--- src/rtl/output_buffer.sv ---
// output_buffer: collects one result matrix from the QR core, holds it, then streams it out in FIFO order.
module output_buffer #(
    parameter int DATA_WIDTH   = 16,
    parameter int ADDR_WIDTH   = 4,
    parameter int MATRIX_WORDS = 9,
    parameter int VEC_LEN      = 3
) (
    input  logic                  clk,
    input  logic                  reset,
    input  logic [DATA_WIDTH-1:0] R_i,
    input  logic                  wr_valid,
    output logic                  wr_ready,
    output logic                  done_vector,
    output logic                  done_store,
    input  logic                  start_unload,
    output logic [DATA_WIDTH-1:0] R_o,
    output logic                  out_valid,
    input  logic                  out_ready,
    output logic                  done_unload,
    output logic [ADDR_WIDTH-1:0] occupancy
);
    localparam logic [ADDR_WIDTH-1:0] M_WORDS = ADDR_WIDTH'(MATRIX_WORDS);
    localparam logic [ADDR_WIDTH-1:0] M_LAST  = ADDR_WIDTH'(MATRIX_WORDS - 1);
    localparam logic [ADDR_WIDTH-1:0] V_LAST  = ADDR_WIDTH'(VEC_LEN - 1);
    localparam logic [ADDR_WIDTH-1:0] ONE     = ADDR_WIDTH'(1);

    typedef enum logic [1:0] {COLLECT, HOLD, UNLOAD, DONE} state_t;
    state_t state, state_next;

    logic [DATA_WIDTH-1:0] mem [2**ADDR_WIDTH];
    logic [ADDR_WIDTH-1:0] wr_ptr, rd_ptr, wr_cnt, rd_cnt, vec_cnt;
    logic accept, transfer, load;

    assign accept    = wr_valid && wr_ready;
    assign transfer  = out_valid && out_ready;
    // rd_ptr addresses the next word to load into the output register
    assign load      = state == UNLOAD && rd_ptr != M_WORDS && (!out_valid || out_ready);
    assign occupancy = wr_cnt - rd_cnt;

    always_comb begin
        state_next = state;
        case (state)
            COLLECT: state_next = (accept && wr_cnt == M_LAST) ? HOLD : COLLECT;
            HOLD:    state_next = start_unload ? UNLOAD : HOLD;
            UNLOAD:  state_next = (transfer && rd_cnt == M_LAST) ? DONE : UNLOAD;
            default: state_next = COLLECT;
        endcase
    end

    always_ff @(posedge clk or posedge reset) begin
        if (reset)
            state <= COLLECT;
        else
            state <= state_next;
    end

    always_ff @(posedge clk) begin
        if (accept)
            mem[wr_ptr] <= R_i;
    end

    always_ff @(posedge clk or posedge reset) begin
        if (reset) begin
            wr_ready    <= 1'b0;
            done_vector <= 1'b0;
            done_store  <= 1'b0;
            done_unload <= 1'b0;
            out_valid   <= 1'b0;
            R_o         <= '0;
            wr_ptr      <= '0;
            rd_ptr      <= '0;
            wr_cnt      <= '0;
            rd_cnt      <= '0;
            vec_cnt     <= '0;
        end else begin
            wr_ready    <= state_next == COLLECT;
            done_store  <= state_next == HOLD || state_next == UNLOAD;
            done_vector <= accept && vec_cnt == V_LAST;
            done_unload <= transfer && rd_cnt == M_LAST;
            out_valid   <= load || (out_valid && !out_ready);
            if (state == DONE) begin
                wr_ptr  <= '0;
                rd_ptr  <= '0;
                wr_cnt  <= '0;
                rd_cnt  <= '0;
                vec_cnt <= '0;
            end else begin
                if (accept) begin
                    wr_ptr  <= wr_ptr + ONE;
                    wr_cnt  <= wr_cnt + ONE;
                    vec_cnt <= (vec_cnt == V_LAST) ? '0 : vec_cnt + ONE;
                end
                if (load) begin
                    R_o    <= mem[rd_ptr];
                    rd_ptr <= rd_ptr + ONE;
                end
                if (transfer)
                    rd_cnt <= rd_cnt + ONE;
            end
        end
    end
endmodule

--- config.mk ---
export PLATFORM = asap7
export DESIGN_NAME = output_buffer
export DESIGN_NICKNAME = d
export VERILOG_FILES = /design/src/rtl/output_buffer.sv
export SDC_FILE = /design/constraint.sdc
export NUM_CORES = 1
export LEC_CHECK = 0
export BUFFER_PORTS_ARGS = -buffer_cell BUFx2_ASAP7_75t_R
export CAP_MARGIN = 20
export CORE_UTILIZATION = 55
export CORNER = BC
export DETAILED_ROUTE_END_ITERATION = 6
export PLACE_DENSITY = 0.85
export SYNTH_ARGS = -nofsm -noshare
export SYNTH_HDL_FRONTEND = slang
export SYNTH_SLANG_ARGS = --single-unit
--- constraint.sdc ---
# times in ps, capacitances in fF
create_clock -name clk -period 194 [get_ports clk]
set_input_delay 9.7 -clock clk [delete_from_list [all_inputs] [get_ports clk]]
set_output_delay 9.7 -clock clk [all_outputs]
set_load 10 [all_outputs]
==> results of run 1 <==
registers in the layout, summed over array words and instances, names as in the netlist:
name and cells:
wr_cnt 4, R_o 16, rd_cnt 4, done_unload 1
wr_ready 1, vec_cnt 4, state 2, done_vector 1
rd_ptr 4, out_valid 1, wr_ptr 4, mem 256
done_store 1
cells in the mapped netlist (all sizes together):
cell	n	share of area
AO21	243	0.10
NAND2	178	0.077
BUF	123	0.053
AO32	1	0.00058
AO22	1	0.00065
TIEHI	1	0.00022
OR4	20	0.010
INV	135	0.030
OA211	96	0.055
AND4	9	0.0049
DFFASRHQN	43	0.080
FA	2	0.0020
AOI21	16	0.0092
DFFHQN	256	0.37
NOR2	190	0.082
AND3	46	0.021
XNOR2	8	0.0063
AO221	17	0.012
XOR2	2	0.0016
AND5	3	0.0035
OR2	5	0.0022
OR3	6	0.0027
OA21	89	0.045
AND2	51	0.023
OAI21	7	0.0040
path summary, 6_finish.rpt:
path / endpoint / slack [ps] / cells past startpoint
max in group asynchronous: R_o[9] / 163 / 7
min: state[1] / 5 / 6
min reg2reg: mem[11][15] / 36 / 1
max reg2reg: R_o[9] / -12 / 8
min in group asynchronous: rd_cnt[3] / 7 / 7
max: occupancy[3] / -67 / 8
timing repair:
| action | CTS | global route |
|---|---|---|
| setup buffers | 3 | 25 |
| hold buffers | 73 | 1 |
| hold endpoints to repair | 283 | 1 |
| setup endpoints to repair | 7 | 50 |
| pin swaps | 2 | 32 |
| gates cloned | 2 | 12 |
| resized for setup | 14 | 65 |
critical path, cell delays in order, from the launching register on:
cell	delay, ps
DFFASRHQNx1	42
INVx1	10
AND2x2	17
FAx1	14
INVx1	12
FAx1	19
XNOR2x2	25
XNOR2x2	25
BUFx6f	16
metrics by stage:
step	hold WS (ps)	cells	setup slack (ps)
2_1_floorplan	5.36	1590	-60.2
3_3_place_gp	22.9	1755	-9.72
3_5_place_dp	23.2	1755	-7.17
4_1_cts	0.129	1893	-68.1
5_1_grt	3.94	1930	-77.3
6_report	4.74	1930	-67.4
layer usage:
| layer | track usage | up-vias |
|---|---|---|
| M7 | 0 | - |
| M6 | 0 | 0 |
| M5 | 0.0169 | 0 |
| M4 | 0.0225 | 82 |
| M3 | 0.230 | 1091 |
| M2 | 0.270 | 7773 |
| M1 | - | 5519 |
power by group:
group          switching, W  internal (W)
Sequential         0.000926       0.00448
Combinational       0.00325       0.00371
Clock              0.000826      0.000969
Total               0.00500       0.00915
kinds of logic after synthesis:
| kind of cell | Yosys count | synth area share |
|---|---|---|
| AOI/OAI and AO/OA | 470 | 0.232 |
| DFF | 299 | 0.449 |
| other | 1 | 0.000216 |
| adders and majority gates | 2 | 0.00201 |
| buffers and inverters | 258 | 0.0832 |
| xor gates and xnor gates | 10 | 0.00791 |
| and+or+nand+nor | 508 | 0.226 |
area by class of cell:
type	count	area [µm²]	area share
clock buffers	58	7.86	0.0338
tie cells	43	1.88	0.00808
clock inverters	2	0.146	0.000626
well taps	140	4.08	0.0175
inverters	135	6.11	0.0262
repair buffers	262	26.0	0.112
multi-input cells	991	95.7	0.411
flip-flops and latches	299	91.0	0.391
==> run summary, run 1 <==
Critical Path RT: 184 ps
Reg clk slew, reported paths: 12 ps
Util after Layout: 0.642
IO buf count: 45
Sequential area share after synthesis: 0.449
Most common cell after layout, fill and taps aside: DFFHQNx1
Worst slew margin: 0.797
Slew @ Worst Pin: 64.9 ps
Via count: 14,500
Final wirelength: 4420 µm
CP Launch Point: rd_cnt[0]
Largest fanout on the critical path: 2
Mapped cell area: 203 µm²
Static Leak: 144 nW
Ant diodes: 0
Clock sinks: 299
ANT nets after route: 0
Fin crit period: 261 ps
Vias in the first global route: 12,900
DR vias/cell: 7.49
Die height: 21.2 µm
Worst vdd ir: 27,800 µV
Leading cell types in the layout, fill and taps excluded: DFFHQNx1 (256), AO21x1 (242), NOR2x1 (190), NAND2x1 (172), BUFx2 (128)
CTS tree: done
Unrepaired setup endpoints after global routing: yes
Routed len/inst: 2.29 µm
Clock root cell: BUFx4
Largest net degree at the start of global routing: 31
Skew final: 5.21 ps
Crit start category: flip-flop
Syn. warnings: 1
Placement Cell Area: 212 µm²
M4 wire len: 623 µm
Max clock buf depth: 3
Final Hold Fails: 0
Tot Pwr: 0.0142 W
Max Used Layer: M5
Final Cell Area: 233 µm²
DRC viols: 0
Gr usage total: 0.111
Wl on M2: 1540 µm
Crit Path Class: reg2out
Final Max Slew Viols: 0
Critical Path AT: 252 ps
Full die area: 449 µm²
Nets@finish: 1,789
Standard-cell rows: 70
Share of cells above drive strength 1: 0.337
Endpoints failing setup: 18
Status: complete, but fails checks
Power Dens Cells: 60,800 nW/µm²
Worst min path class: in2reg
Hold Path Origin: start_unload
Max Clock Freq: 3830 MHz
Area grow syn2layout: 14.8%
Die W: 21.2 µm
DR WL M3: 2170 µm
Iter 0 DRT Violations: 340
Core Region: 362 µm²
Post-Syn Area per Cell: 0.131 µm²
Post-route setup slack: -67.4 ps
Gpl congestion: 0.612
Global-route congestion overflow total: 0
Initial core utilization: 0.559
# H-tree levels: 2
Number of synthesized register bits: 299
Hpwl dp: 2840 µm
Filler instances: 1,538
Setup TNS: -239 ps
First-pass iteration count of the detailed router: 4
CP Capture Type: output pin
CTS buffer count: 34
I/O Pins: 46
Unique cell type count in the Yosys netlist: 38
Synth Instances: 1,548
Worst skew pair latency: 71 ps
Max Cap Viol: 0
R2R Path Start: rd_ptr[1]
Failing checks: setup timing
First-pass GRT wire length: 6560 µm
Period utilization: 1.35
Power figures use the tool's default switching activity.
==> inputs of run 2 (changes only) <==
--- a/config.mk
+++ b/config.mk
@@ -7,10 +7,11 @@
 export LEC_CHECK = 0
 export BUFFER_PORTS_ARGS = -buffer_cell BUFx2_ASAP7_75t_R
 export CAP_MARGIN = 20
-export CORE_UTILIZATION = 55
+export CORE_UTILIZATION = 50
 export CORNER = BC
 export DETAILED_ROUTE_END_ITERATION = 6
-export PLACE_DENSITY = 0.85
+export HOLD_SLACK_MARGIN = 15.0
+export PLACE_DENSITY = 0.79
 export SYNTH_ARGS = -nofsm -noshare
 export SYNTH_HDL_FRONTEND = slang
 export SYNTH_SLANG_ARGS = --single-unit
==> run 2 against run 1 <==
Net effect:
- the run still ends with setup timing unresolved
- register-to-register slack better by 2 ps
- critical path type unchanged
- non-clock buffer count up 8
- highest routed layer unchanged
- sequential share of layout area down 0.41 points
- via count down 0.80%
- sequential cell count unchanged
- largest cell class unchanged
- fmax down 3.9%
- cell area up 1.1%
==> run summary, run 2 (synthesis results as in run 1) <==
Gr usage total: 0.102 (-0.00948)
Routed len/inst: 2.25 µm (-1.5%)
Full die area: 490 µm² (+9.0%)
Max Cap Viol: 0 (unchanged)
Largest fanout on the critical path: 2 (unchanged)
Inst Count DP: 1,768 (+0.74%)
Hpwl dp: 2800 µm (-1.6%)
Critical Path AT: 262 ps (+11 ps)
Crit Path Class: reg2out
Static Leak: 147 nW (+1.8%)
CTS tree: done
DR WL M3: 2170 µm (-0.14%)
# H-tree levels: 2 (unchanged)
Most common cell after layout, fill and taps aside: DFFHQNx1
Biggest regs: mem: 256 flops, R_o: 16 flops
Worst vdd ir: 23,100 µV (-17%)
Max clock buf depth: 3 (unchanged)
DR vias/cell: 7.36 (-1.8%)
Ant diodes: 0 (unchanged)
R2R setup slack: -10 ps (+2 ps)
Reg clk slew, reported paths: 12 ps (about the same)
Iter 0 DRT Violations: 394 (+16%)
Placement Cell Area: 213 µm² (+0.51%)
Max Clock Freq: 3680 MHz (-3.9%)
Reg2reg end: R_o[11]
Initial core utilization: 0.505 (-0.0544)
Slew @ Worst Pin: 60.8 ps (-4.04 ps)
Worst skew pair latency: 72 ps (+2 ps)
Cell Chain, Critical Path: INVx1 -> AND2x2 -> FAx1 -> INVx1 -> FAx1 -> XNOR2x2 -> XNOR2x2 -> BUFx6f
Crit start category: flip-flop
Critical Path RT: 184 ps (about the same)
CP Depth: 8 (unchanged)
Endpoints failing setup: 23 (+5)
Util after Layout: 0.586 (-0.0563)
Unrepaired setup endpoints after global routing: yes
Via count: 14,400 (-0.80%)
Layout Cells excl Fill: 1,950 (+1.0%)
Clock root cell: BUFx4
Fin crit period: 272 ps (+10.5 ps)
Nets@finish: 1,799 (+0.56%)
Die height: 22.1 µm (+4.4%)
Leading cell types in the layout, fill and taps excluded: DFFHQNx1 (256), AO21x1 (242), NOR2x1 (190), NAND2x1 (171), BUFx2 (148)
Buf/Inv on CP: 3 (unchanged)
Post-route setup slack: -77.9 ps (-10.5 ps)
Slowest CP cell: DFFASRHQNx1
Final Max Slew Viols: 0 (unchanged)
Share of cells above drive strength 1: 0.342 (+0.00553)
IO buf count: 45 (unchanged)
Standard-cell rows: 74 (+5.7%)
Reg2Reg Depth: 8 (unchanged)
Status: complete, but fails checks
M4 wire len: 523 µm (-16%)
First-pass iteration count of the detailed router: 4 (unchanged)
Clock sinks: 299 (unchanged)
Largest net degree at the start of global routing: 31 (unchanged)
Skew final: 5.25 ps (+0.0397 ps)
First-pass GRT wire length: 6470 µm (-1.4%)
Max Used Layer: M5
Final Hold Fails: 0 (unchanged)
CTS buffer count: 35 (+2.9%)
Power Dens Cells: 60,300 nW/µm² (-0.79%)
CP endpoint: occupancy[3]
I/O Pins: 46 (unchanged)
ANT nets after route: 0 (unchanged)
R2R Path Start: rd_ptr[1]
Vias in the first global route: 12,900 (+0.078%)
Largest register FFs: 256 (unchanged)
Delay of the slowest cell on the worst path: 43 ps (about the same)
Area grow syn2layout: 16.1%
Min Hold Slack: 17.5 ps (+12.7 ps)
DRC viols: 0 (unchanged)
Period utilization: 1.40 (+0.0542)
Global-route congestion overflow total: 0 (unchanged)
Crit-path leading delay family: XOR/XNOR gates
Worst min path class: in2async
Filler instances: 1,815 (+18%)
Failing checks: setup timing
Die W: 22.1 µm (+4.4%)
CP Launch Point: rd_cnt[0]
Gpl congestion: 0.576 (-5.8%)
Final Cell Area: 235 µm² (+1.1%)
Final wirelength: 4400 µm (-0.50%)
CP Capture Type: output pin
Wl on M2: 1630 µm (+6.0%)
Core Region: 401 µm² (+11%)
Worst slew margin: 0.810 (+0.0126)
Largest Register: mem
[run 2: cell count changes in the layout (fill, tap and decap cells not counted), sizes merged]
cell  delta
INV      +1
BUF     +10
AND2     -1
AND3     +2
[run 2: cell type report]
cell class                      instances  area, µm²  share of cell area
Timing Repair Buffer                  270       27.7               0.118
Clock inverter                          3      0.219            0.000930
Sequential cell                       299       91.0               0.387
Multi-Input combinational cell        992       95.8               0.407
Tie cell                               43       1.88             0.00799
Clock buffer                           60       8.21              0.0349
Tap cell                              148       4.32              0.0183
Inverter                              135       6.12              0.0260
[run 2: worst min path at each step]
stage / startpoint / endpoint / slack [ps] / depth (start not counted)
detailed placement: out_ready / out_valid / 23 / 2
global placement: out_ready / out_valid / 23 / 2
floorplan: out_ready / out_valid / 5 / 1
finish: reset / rd_cnt[0] / 17 / 8
CTS: wr_valid / wr_cnt[1] / 15 / 7
global route: R_i[8] / mem[3][8] / 16 / 6
[run 2: what timing repair did]
item                                    4_1_cts  5_1_grt
setup buffers                                 1       11
hold buffers                                 88        0
endpoints found under the setup margin       10       51
endpoints found under the hold margin       328        0
resized for setup                            17       69
gates cloned                                  1       20
pin swaps                                     2       33
[run 2: through the flow]
stage,setup TNS [ps],power [W],worst slack (ps)
global placement,-8.96,0.0116,-8.96
floorplan,-92.6,0.0108,-60.2
CTS,-131,0.0136,-71.6
global route,-338,0.0146,-88.7
finish,-259,0.0142,-77.9
detailed placement,-6.67,0.0117,-6.28
[run 2: where the power goes]
group / switching [W] / internal, W
clock: 0.000836 / 0.00103
combinational: 0.00324 / 0.00369
sequential: 0.000918 / 0.00448
[run 2: worst min-delay path, stage by stage]
cell and delay, ps:
BUFx2 10, BUFx2 12, BUFx2 12, BUFx2 12
BUFx2 12, BUFx2 12, INVx1 9, BUFx6f 21
[run 2: metal layers]
| layer | global-route usage | vias to the layer above |
|---|---|---|
| M7 | 0 | - |
| M6 | 0 | 0 |
| M5 | 0.0164 | 0 |
| M4 | 0.0193 | 76 |
| M3 | 0.212 | 923 |
| M2 | 0.246 | 7806 |
| M1 | - | 5545 |
==> inputs of run 3 (changes only) <==
--- a/config.mk
+++ b/config.mk
@@ -7,11 +7,12 @@
 export LEC_CHECK = 0
 export BUFFER_PORTS_ARGS = -buffer_cell BUFx2_ASAP7_75t_R
 export CAP_MARGIN = 20
-export CORE_UTILIZATION = 50
+export CORE_UTILIZATION = 40
 export CORNER = BC
 export DETAILED_ROUTE_END_ITERATION = 6
+export GPL_ROUTABILITY_DRIVEN = 1
 export HOLD_SLACK_MARGIN = 15.0
-export PLACE_DENSITY = 0.79
+export PLACE_DENSITY = 0.68
 export SYNTH_ARGS = -nofsm -noshare
 export SYNTH_HDL_FRONTEND = slang
 export SYNTH_SLANG_ARGS = --single-unit
==> run 3 against run 2 <==
Net effect:
- via count fell by 1.6%
- critical endpoint unchanged
- highest routed layer unchanged
- sequential power barely moved
- first-iteration DRC count rose by 4.3%
- the run still ends with setup timing unresolved
==> run summary, run 3 (synthesis results as in run 1) <==
Critical Path AT: 252 ps (-10 ps)
Reg clk slew, reported paths: 14 ps (+2 ps)
Wl on M2: 1840 µm (+13%)
Clock sinks: 299 (unchanged)
Setup TNS: -330 ps (-71.1 ps)
Power Dens Cells: 60,200 nW/µm² (-0.18%)
Multi-input logic area: 96.2 µm² (+0.35%)
Worst min path class: in2reg
Full die area: 601 µm² (+23%)
Layout Cells excl Fill: 1,933 (-0.87%)
Biggest regs: mem: 256 flops, R_o: 16 flops
Slew @ Worst Pin: 71.0 ps (+10.2 ps)
Failing checks: setup timing
Largest Register: mem
Crit start category: flip-flop
Vias in the first global route: 12,900 (+0.093%)
Max clock buf depth: 3 (unchanged)
Crit Path Class: reg2out
Endpoints failing setup: 20 (-13%)
First-pass GRT wire length: 6930 µm (+7.1%)
IO buf count: 45 (unchanged)
Storage cell area: 91.0 µm² (unchanged)
Die W: 24.5 µm (+11%)
Standard-cell rows: 83 (+12%)
Skew final: 6.22 ps (+0.979 ps)
Static Leak: 148 nW (+0.64%)
Hpwl dp: 2900 µm (+3.7%)
Worst vdd ir: 20,200 µV (-12%)
ANT nets after route: 0 (unchanged)
First-pass iteration count of the detailed router: 4 (unchanged)
Unrepaired setup endpoints after global routing: yes
Max Clock Freq: 3820 MHz (+3.9%)
# H-tree levels: 1 (-1)
Final Hold Fails: 0 (unchanged)
Worst slew margin: 0.778 (-0.0318)
M4 wire len: 463 µm (-11%)
DR vias/cell: 7.30 (-0.76%)
Status: complete, but fails checks
Gr usage total: 0.0887 (-0.0128)
Initial core utilization: 0.403 (-0.102)
Ant diodes: 0 (unchanged)
DRC viols: 0 (unchanged)
Final wirelength: 4590 µm (+4.5%)
Global-route congestion overflow total: 0 (unchanged)
Die height: 24.5 µm (+11%)
Routed len/inst: 2.38 µm (+5.4%)
Nets@finish: 1,781 (-1.0%)
Leading cell types in the layout, fill and taps excluded: DFFHQNx1 (256), AO21x1 (243), NOR2x1 (189), NAND2x1 (173), BUFx2 (130)
Filler instances: 2,271 (+25%)
Core Region: 503 µm² (+25%)
Fin crit period: 262 ps (-10.3 ps)
Min Hold Slack: 15.1 ps (-2.35 ps)
Largest register FFs: 256 (unchanged)
Most common cell after layout, fill and taps aside: DFFHQNx1
CP Capture Type: output pin
DR WL M3: 2240 µm (+3.2%)
Iter 0 DRT Violations: 411 (+4.3%)
Max Cap Viol: 0 (unchanged)
Area grow syn2layout: 15.8%
CTS tree: done
Gpl congestion: 0.572 (-0.76%)
Final Max Slew Viols: 0 (unchanged)
Largest fanout on the critical path: 2 (unchanged)
Max Used Layer: M5
Clock root cell: BUFx8
Period utilization: 1.35 (-0.0529)
CTS buffer count: 16 (-54%)
Largest net degree at the start of global routing: 26 (-16%)
Inst Count DP: 1,785 (+0.96%)
I/O Pins: 46 (unchanged)
Share of cells above drive strength 1: 0.328 (-0.0142)
Post-route setup slack: -67.7 ps (+10.3 ps)
Worst skew pair latency: 66 ps (-7 ps)
Via count: 14,100 (-1.6%)
Critical Path RT: 184 ps (about the same)
==> run 3: cell types whose count changed in the layout (fill, tap and decap cells not counted), sizes merged <==
cell / delta
AND3: -2
BUF: -32
INV: -1
==> run 3: final timing paths <==
check / endpoint / cells past startpoint / start / slack, ps
worst max-delay path: occupancy[3] / 8 / rd_cnt[0] / -68
max in group asynchronous: wr_ptr[3] / 9 / reset / 105
worst min-delay path: done_vector / 5 / wr_valid / 15
worst min register to register: mem[11][15] / 1 / mem[11][15] / 37
worst max register to register: R_o[3] / 8 / rd_ptr[0] / -19
min in group asynchronous: rd_cnt[2] / 8 / reset / 25
==> run 3: repair_timing <==
| action | CTS | global route |
|---|---|---|
| endpoints found under the hold margin | 321 | 4 |
| cloned | 8 | 4 |
| pin swaps | 28 | 23 |
| hold buffers | 84 | 1 |
| endpoints found under the setup margin | 29 | 48 |
| gates resized for setup | 55 | 19 |
| setup buffers | 14 | 13 |
==> run 3: cell type report <==
class / instances / area share
Tie cell: 43 / 0.00801
Multi-Input combinational cell: 990 / 0.410
Tap cell: 166 / 0.0206
Clock inverter: 2 / 0.000621
Clock buffer: 25 / 0.0281
Inverter: 135 / 0.0258
Sequential cell: 299 / 0.387
Timing Repair Buffer: 273 / 0.120
==> run 3: per-stage QoR <==
stage / cell area [µm²] / worst slack, ps / power, W / utilization
floorplan: 205 / -60.2 / 0.0108 / -
global placement: 214 / -12.8 / 0.0117 / 0.425
detailed placement: 214 / -13.8 / 0.0117 / 0.425
CTS: 232 / -68.0 / 0.0140 / 0.461
global route: 235 / -75.0 / 0.0145 / 0.466
finish: 235 / -67.7 / 0.0141 / 0.466
==> run 3: per-layer routing <==
layer / up-vias / GRT usage
M1: 5487 / -
M2: 7807 / 0.216
M3: 766 / 0.184
M4: 57 / 0.0212
M5: 0 / 0.00855
M6: 0 / 0
M7: - / 0
==> run 3: critical path: stages (launching register included) <==
cell	delay, ps
DFFASRHQNx1	44
INVx1	10
AND2x2	17
FAx1	15
INVx1	13
FAx1	19
XNOR2x2	25
XNOR2x2	25
BUFx6f	16
==> run 3: where the power goes <==
group / total (W) / switching [W] / internal (W)
sequential: 0.00539 / 0.000920 / 0.00447
clock: 0.00176 / 0.000809 / 0.000954
combinational: 0.00699 / 0.00325 / 0.00373
